<file path="config.mk">
export PLATFORM = asap7
export DESIGN_NAME = alu_serial_ctrl
export DESIGN_NICKNAME = d
export VERILOG_FILES = /design/src/rtl/alu_pkg.sv /design/src/rtl/alu_serial_ctrl.sv
export SDC_FILE = /design/constraint.sdc
export NUM_CORES = 1
export LEC_CHECK = 0
export BUFFER_PORTS_ARGS = -buffer_cell BUFx2_ASAP7_75t_R
export CAP_MARGIN = 15
export CORE_MARGIN = 1
export CORE_UTILIZATION = 55
export CORNER = WC
export CTS_CLUSTER_DIAMETER = 5
export CTS_CLUSTER_SIZE = 16
export DETAILED_ROUTE_END_ITERATION = 8
export GPL_ROUTABILITY_DRIVEN = 0
export HOLD_SLACK_MARGIN = 12.0
export PLACE_DENSITY = 0.89
export SLEW_MARGIN = 20
export SYNTH_ARGS = -nofsm -noshare
export SYNTH_HDL_FRONTEND = slang
export SYNTH_SLANG_ARGS = --single-unit
</file>
<file path="constraint.sdc">
# times in ps, capacitances in fF
create_clock -name clk -period 1080 [get_ports clk]
set_clock_uncertainty 5 [all_clocks]
set_input_delay 162 -clock clk [delete_from_list [all_inputs] [get_ports clk]]
set_output_delay 162 -clock clk [all_outputs]
set_load 2 [all_outputs]
</file>
<file path="src/rtl/alu_pkg.sv">
// Shared opcode constants, opcode type and FSM state type for the serial ALU controller.
// ALU_SERIAL_CTRL_ARITH_EN adds ADD/SUB to the supported opcode set.
package alu_pkg;

  typedef logic [3:0] op_t;

  localparam op_t OP_AND  = 4'b0000;
  localparam op_t OP_OR   = 4'b0001;
  localparam op_t OP_NOTA = 4'b0010;
  localparam op_t OP_NAND = 4'b0011;
  localparam op_t OP_NOR  = 4'b0100;
  localparam op_t OP_XOR  = 4'b0101;
  localparam op_t OP_XNOR = 4'b0110;
  localparam op_t OP_ADD  = 4'b0111;
  localparam op_t OP_SUB  = 4'b1000;

  typedef enum logic [1:0] {
    ST_IDLE,
    ST_RUN,
    ST_RESP
  } state_t;

  function automatic logic op_supported(input op_t op);
`ifdef ALU_SERIAL_CTRL_ARITH_EN
    return (op <= OP_SUB);
`else
    return (op <= OP_XNOR);
`endif
  endfunction

endpackage

</file>
<file path="src/rtl/alu_serial_ctrl.sv">
// Bit-serial W-bit ALU sequencer driving an external 1-bit ALU, LSB first.
// ALU_SERIAL_CTRL_ARITH_EN enables ADD/SUB with carry/borrow chaining; otherwise rsp_carry is 0.
//
// state   | meaning
// IDLE    | waiting for a request, req_ready=1
// RUN     | one operand bit per cycle through the external ALU
// RESP    | response held until rsp_ready
module alu_serial_ctrl
  import alu_pkg::*;
#(
  parameter int W = 8
) (
  input  logic         clk,
  input  logic         rst_n,
  input  logic         req_valid,
  output logic         req_ready,
  input  logic [3:0]   req_op,
  input  logic [W-1:0] req_a,
  input  logic [W-1:0] req_b,
  output logic         alu_a,
  output logic         alu_b,
  output logic [3:0]   alu_ctrl,
  input  logic [1:0]   alu_y,
  output logic         rsp_valid,
  input  logic         rsp_ready,
  output logic [W-1:0] rsp_result,
  output logic         rsp_carry,
  output logic         rsp_err
);

  localparam int CW = $clog2(W);

  state_t         state;
  op_t            op_q;
  logic [W-1:0]   a_q, b_q, res_q;
  logic [CW-1:0]  cnt;
  logic           bit_out;
  logic [W-1:0]   res_next;

  assign req_ready = (state == ST_IDLE);
  assign alu_a     = (state == ST_RUN) & a_q[0];
  assign alu_b     = (state == ST_RUN) & b_q[0];
  assign alu_ctrl  = (state == ST_RUN) ? op_q : 4'b0000;

`ifdef ALU_SERIAL_CTRL_ARITH_EN
  logic cy_q, cy_next;

  always_comb begin
    bit_out = alu_y[0];
    cy_next = 1'b0;
    if (op_q == OP_ADD) begin
      bit_out = alu_y[0] ^ cy_q;
      cy_next = alu_y[1] | (alu_y[0] & cy_q);
    end else if (op_q == OP_SUB) begin
      bit_out = alu_y[0] ^ cy_q;
      cy_next = alu_y[1] | (~alu_y[0] & cy_q);
    end
  end
`else
  // The external ALU's carry bit has no consumer when only bitwise ops exist.
  logic unused_alu_y1;
  assign unused_alu_y1 = alu_y[1];
  assign bit_out       = alu_y[0];
  assign rsp_carry     = 1'b0;
`endif

  assign res_next = {bit_out, res_q[W-1:1]};

  always_ff @(posedge clk or negedge rst_n) begin
    if (!rst_n) begin
      state      <= ST_IDLE;
      op_q       <= OP_AND;
      a_q        <= '0;
      b_q        <= '0;
      res_q      <= '0;
      cnt        <= '0;
      rsp_valid  <= 1'b0;
      rsp_result <= '0;
      rsp_err    <= 1'b0;
`ifdef ALU_SERIAL_CTRL_ARITH_EN
      cy_q       <= 1'b0;
      rsp_carry  <= 1'b0;
`endif
    end else begin
      case (state)
        ST_IDLE: begin
          if (req_valid) begin
            if (op_supported(req_op)) begin
              op_q  <= req_op;
              a_q   <= req_a;
              b_q   <= req_b;
              cnt   <= CW'(W - 1);
`ifdef ALU_SERIAL_CTRL_ARITH_EN
              cy_q  <= 1'b0;
`endif
              state <= ST_RUN;
            end else begin
              rsp_valid  <= 1'b1;
              rsp_err    <= 1'b1;
              rsp_result <= '0;
`ifdef ALU_SERIAL_CTRL_ARITH_EN
              rsp_carry  <= 1'b0;
`endif
              state      <= ST_RESP;
            end
          end
        end
        ST_RUN: begin
          a_q   <= a_q >> 1;
          b_q   <= b_q >> 1;
          res_q <= res_next;
`ifdef ALU_SERIAL_CTRL_ARITH_EN
          cy_q  <= cy_next;
`endif
          if (cnt == '0) begin
            rsp_valid  <= 1'b1;
            rsp_err    <= 1'b0;
            rsp_result <= res_next;
`ifdef ALU_SERIAL_CTRL_ARITH_EN
            rsp_carry  <= cy_next;
`endif
            state      <= ST_RESP;
          end else begin
            cnt <= cnt - 1'b1;
          end
        end
        ST_RESP: begin
          if (rsp_ready) begin
            rsp_valid <= 1'b0;
            state     <= ST_IDLE;
          end
        end
        default: state <= ST_IDLE;
      endcase
    end
  end

endmodule

</file>
==> impl_metrics.yaml, run 1 <==
power:
  peakVddDrop_mv: 1.15
  power_density_nw_per_um2: 4550
  p_total_uw: 169
  leakagePower_nw: 339
global_routing:
  grt_max_degree: 32
  grt-ovfl-total: 0
  grt_pass1_vias: 2098
  grt_first_pass_wirelength_um: 918
  grt_util_all_layers_pct: 7.90
placed_design:
  dp.final_hpwl_um: 395
  dp_slack_ps: 465
  port-buffer-count: 41
  dpl.cell_count: 341
routing:
  route.m4.wl_um: 55
  drt-m2-wl_um: 188
  vias: 2227
  wirelength_um: 553
  drt_iter0_drc: 55
  detail_route.vias_per_cell: 6.38
  first_pass_iters: 4
  ant_nets: 0
  drc_errors: 0
  m3_length_um: 284
  avgRoutedWirePerCell_um: 1.58
cts:
  htreeDepth: 2
  clk_latency_ps: 85
  cts_buffers: 5
  cts_resized: 0
  cts.path.max_buffers: 2
  hold_buffers: 0
  cts_tree: "built"
  post-cts-setup-buffers: 0
  cts_root_buf: "BUFx2"
  path_clk_slew_ps: 71
  clock-sinks: 42
yosys:
  synth_cells: 215
  synth_top_area_share_pct: 51.4
  yosysSeqAreaShare_pct: 51.4
  yosysWarnings: 1
  syn_avg_cell_area_um2: 0.144
  syn_area_um2: 31.0
  netlist_top_cells_area: "DFFASRHQNx1, AO21x1, AND3x1, OA21x2, INVx1"
  synth.distinct_cells: 26
  synth_ff_type: "DFFASRHQNx1"
  yosysMostFrequentCell: "DFFASRHQNx1"
  ys_ff_latch: 42
  synthTopCellsByCount: "DFFASRHQNx1, INVx1, AO21x1"
  synth_async_sr_flop_share_pct: 100
  yosys.area.top_type: "DFFASRHQNx1"
hold_path:
  hp-class: "in -> async"
die:
  start_util_pct: 57.0
  die_y_um: 9.51
  pin_count: 44
  die-area_um2: 90.3
  coreArea_um2: 54.3
  die_w_um: 9.51
  fp-row-count: 27
timing:
  rsz0062_at_grt: "false"
  relSlewSlack_pct: 42.6
  drv_slew: 0
  setup_tns_ps: 0
  hold_viol_final: 0
  worst_pin_slew_ps: 184
  fmax_mhz: 1380
  min_period_ps: 727
  fin_ws_ps: 353
  setup_violations: 0
  finalCritPeriodShare_pct: 67.3
critical_path:
  critPathRequiredTime_ps: 913
  start_kind: "flop"
  worstSetupStartpoint: "state[1]"
  cp_max_fo: 31
  r2r_start: "state[1]"
  cp.arrival_ps: 560
  cp-end-kind: "output port"
  setup.worst_path.class: "reg -> out"
layout:
  final_cells: 349
  diodes: 0
  area_delta_synth_final_pct: 19.8
  drive_above_1_share_pct: 28.5
  finalNetCount: 320
run_status:
  status: "finished clean"
flow_run:
  drv_cap: 0
==> cell families (layout without fill, tap and decap cells) <==
| kind of cell | count (synthesis) | count (layout) | synth area share (%) |
|---|---|---|---|
| AND/OR/NAND/NOR | 49 | 49 | 14.4 |
| buffers and inverters | 48 | 87 | 8.66 |
| AO/OA/AOI/OAI | 74 | 74 | 25.3 |
| flip-flops | 42 | 42 | 51.4 |
| other | 2 | 43 | 0.282 |
==> final cells by class <==
class                           count  area (um2)
Fill cell                         280        17.2
Multi-Input combinational cell    123        12.3
Timing Repair Buffer               44        3.21
Clock inverter                      3       0.306
Tie cell                           43        1.88
Clock buffer                        5       0.365
Sequential cell                    42        15.9
Inverter                           35        1.56
Tap cell                           54        1.57
==> path summary, 6_finish.rpt <==
check / depth (start not counted) / to / slack (ps)
min: 1 / op_q[1] / 68
max: 5 / alu_ctrl[0] / 353
max reg2reg: 5 / rsp_valid / 504
min reg2reg: 1 / cnt[2] / 74
max in group asynchronous: 2 / a_q[2] / 840
min in group clk: 1 / cnt[2] / 74
==> flip-flops by register name, indices dropped and copies added, names as in the netlist <==
| name | count |
|---|---|
| a_q | 8 |
| b_q | 8 |
| rsp_result | 8 |
| res_q | 7 |
| op_q | 4 |
| cnt | 3 |
| state | 2 |
| rsp_err | 1 |
| rsp_valid | 1 |
==> where the power goes <==
| part | total [mW] | internal, mW | switching [mW] | leakage, nW |
|---|---|---|---|---|
| sequential | 0.0673 | 0.0576 | 0.00959 | 102 |
| clock | 0.0187 | 0.00531 | 0.0134 | 10.0 |
| combinational | 0.0828 | 0.0386 | 0.0440 | 227 |
| total | 0.169 | 0.101 | 0.0670 | 339 |
==> worst max-delay path, stage by stage (launching register included) <==
cell         delay (ps)
DFFASRHQNx1         101
BUFx2                86
NAND2x1             118
BUFx2                98
NOR2x1               29
BUFx2                39
==> per-layer routing <==
layer  share of wire (%)  vias to the layer above  global-route usage, %
M1                     -                      828                      -
M2                    34                     1203                   16.7
M3                    51                      167                   16.5
M4                   9.9                       29                   2.66
M5                   4.5                        0                   2.78
M6                     0                        0                      0
M7                     0                        -                      0
==> per-stage QoR <==
| stage | hold WS [ps] | instance area, um2 | util [%] |
|---|---|---|---|
| 6_report | 67.9 | 37.1 | 68.3 |
| 5_1_grt | 65.7 | 37.1 | 68.3 |
| 4_1_cts | 67.3 | 37.1 | 68.3 |
| 3_5_place_dp | 77.2 | 36.4 | 67.1 |
| 3_3_place_gp | 76.1 | 36.4 | 67.1 |
| 2_1_floorplan | 73.6 | 32.8 | - |
==> cells in the final DEF, fill, tap and decap left out <==
cell / synthesis / routed
BUFx2: 9 / 49
DFFASRHQNx1: 42 / 42
TIEHIx1: 1 / 42
INVx1: 33 / 33
AO21x1: 30 / 30
AND3x1: 26 / 26
OA21x2: 21 / 21
OAI22x1: 9 / 9
NAND2x1: 7 / 7
NOR2x1: 7 / 7
AOI21x1: 6 / 6
OR3x1: 3 / 3
INVx2: 2 / 2
NAND2x2: 2 / 2
OA211x2: 2 / 2
OAI21x1: 2 / 2
AO22x1: 2 / 2
AO31x2: 1 / 1
OR2x4: 1 / 1
AND2x2: 1 / 1
OR2x2: 1 / 1
AO21x2: 1 / 1
AND4x1: 1 / 1
TIELOx1: 1 / 1
INVx4: 0 / 1
INVx6: 0 / 1
INVx5: 0 / 1
Power figures use the tool's default switching activity.
==> inputs of run 2 (changes only) <==
--- a/config.mk
+++ b/config.mk
@@ -8,14 +8,14 @@
 export BUFFER_PORTS_ARGS = -buffer_cell BUFx2_ASAP7_75t_R
 export CAP_MARGIN = 15
 export CORE_MARGIN = 1
-export CORE_UTILIZATION = 55
+export CORE_UTILIZATION = 51
 export CORNER = WC
 export CTS_CLUSTER_DIAMETER = 5
 export CTS_CLUSTER_SIZE = 16
 export DETAILED_ROUTE_END_ITERATION = 8
 export GPL_ROUTABILITY_DRIVEN = 0
 export HOLD_SLACK_MARGIN = 12.0
-export PLACE_DENSITY = 0.89
+export PLACE_DENSITY = 0.87
 export SLEW_MARGIN = 20
 export SYNTH_ARGS = -nofsm -noshare
 export SYNTH_HDL_FRONTEND = slang
==> constraint.sdc (replaced) <==
# times in ps, capacitances in fF
create_clock -name clk -period 660 [get_ports clk]
set_clock_uncertainty 5 [all_clocks]
set_input_delay 99 -clock clk [delete_from_list [all_inputs] [get_ports clk]]
set_output_delay 99 -clock clk [all_outputs]
set_load 2 [all_outputs]
==> run 2 against run 1 <==
  * Clock power rose by 53%
  * Setup slack worse by 220 ps
  * Register-to-register slack worse by 330 ps
  * Combinational power increased by 62%
  * Wire length shrank 1.6%
  * First-iteration DRC count is 16% lower
  * Via count down 2.6%
  * Largest cell class unchanged
  * Final area is 0.20% higher
  * Sequential share of layout area down 0.084 points
  * Non-clock buffer count increased by 1
  * Critical path depth is 1 lower
  * Flip-flop and latch count did not move
==> impl_metrics.yaml, run 2 (same netlist as run 1, synthesis figures left out) <==
run_status:
  status: "finished clean"
die:
  die_y_um: 9.79
  fp-row-count: 28
  coreArea_um2: 58.4
  pin_count: 44
  die_w_um: 9.79
  die-area_um2: 95.9
  start_util_pct: 53.1
critical_path:
  cp_max_fo: 27
  cp.arrival_ps: 427
  crit_path_max_incr_delay_ps: 120
  cp-end-kind: "output port"
  cp_slowest_cell: "DFFASRHQNx1"
  setup.worst_path.class: "reg -> out"
  start_kind: "flop"
  crit_chain: "INVx2 -> NAND2x1 -> NOR2x1 -> BUFx2"
  critPathRequiredTime_ps: 556
timing:
  drv_slew: 0
  hold_viol_final: 0
  fmax_mhz: 1880
  setup_tns_ps: 0
  setup_violations: 0
  finalCritPeriodShare_pct: 80.4
  relSlewSlack_pct: 46.3
  rsz0062_at_grt: "false"
  worst_pin_slew_ps: 172
  min_period_ps: 531
layout:
  final_common_cell: "BUFx2"
  multi_input_area_um2: 12.3
  final_cell_area_um2: 37.2
  mostFrequentLayoutCells: "BUFx2, DFFASRHQNx1, TIEHIx1"
  top_regs: "a_q: 8 flops, b_q: 8 flops, rsp_result: 8 flops"
  area_delta_synth_final_pct: 20.0
  finalNetCount: 321
  fillCellCount: 330
  drive_above_1_share_pct: 28.7
  diodes: 0
  seq_area_um2: 15.9
routing:
  drc_errors: 0
  drt-m2-wl_um: 192
  drt_iter0_drc: 46
  first_pass_iters: 3
  wirelength_um: 544
  ant_nets: 0
  m3_length_um: 271
  route.m4.wl_um: 51
  vias: 2170
  detail_route.vias_per_cell: 6.16
  avgRoutedWirePerCell_um: 1.55
global_routing:
  grt-ovfl-total: 0
  grt_first_pass_wirelength_um: 901
  grt_pass1_vias: 2057
  grt_util_all_layers_pct: 7.22
  grt_max_degree: 28
cts:
  cts_buffers: 5
  cts.path.max_buffers: 2
  hold_buffers: 0
  cts_tree: "built"
  clk_latency_ps: 85
  clock-sinks: 42
  post-cts-setup-buffers: 0
  path_clk_slew_ps: 62
  htreeDepth: 2
  cts_root_buf: "BUFx2"
  cts_resized: 0
flow_run:
  drv_cap: 0
power:
  peakVddDrop_mv: 1.81
  power_density_nw_per_um2: 7390
  leakagePower_nw: 338
placed_design:
  port-buffer-count: 41
  dp.final_hpwl_um: 387
  place_area_um2: 36.6
hold_path:
  hp-class: "in -> async"
[run 2: through the flow]
step / hold WS [ps] / worst slack (ps) / util [%] / power (mW) / cells
floorplan: 65.8 / 242 / - / 0.231 / 256
global placement: 76.4 / 192 / 62.6 / 0.245 / 344
finish: 27.1 / 129 / 63.7 / 0.275 / 352
CTS: 26.3 / 129 / 63.7 / 0.274 / 352
global route: 23.9 / 105 / 63.7 / 0.285 / 352
detailed placement: 78.8 / 188 / 62.6 / 0.247 / 344
[run 2: path summary, 6_finish.rpt]
kind / slack, ps / depth (start not counted) / startpoint / end
hold reg to reg: 76 / 1 / cnt[2] / cnt[2]
setup reg to reg: 173 / 5 / state[1] / b_q[7]
setup / recovery: 129 / 4 / state[0] / alu_ctrl[0]
hold / removal: 27 / 1 / rst_n / op_q[1]
min in group clk: 29 / 3 / alu_y[0] / rsp_result[7]
max in group asynchronous: 473 / 2 / rst_n / a_q[6]
[run 2: routing by layer]
layer | track usage (%) | part of all wire, % | vias to the layer above
M1 | - | - | 830
M2 | 15.5 | 35 | 1172
M3 | 14.2 | 50 | 137
M4 | 2.64 | 9.4 | 31
M5 | 3.14 | 5.1 | 0
M6 | 0 | 0 | 0
M7 | 0 | 0 | -
[run 2: power by group]
group	internal, mW	switching, mW	total, mW
combinational	0.0637	0.0700	0.134
clock	0.00797	0.0206	0.0286
sequential	0.0942	0.0178	0.112
total	0.166	0.108	0.275
[run 2: final cells by class]
cell class	count	share of cell area, %
well taps	56	4.39
inverters	35	4.20
clock buffers	5	0.980
multi-input cells	123	33.1
tie cells	43	5.06
flip-flops and latches	42	42.8
clock inverters	3	0.667
repair buffers	45	8.82
[run 2: critical path: cells and delay by family (launching register included)]
family	cells	cell delay, ps
buffers and inverters	2	120
DFF	1	120
and+or+nand+nor	2	102
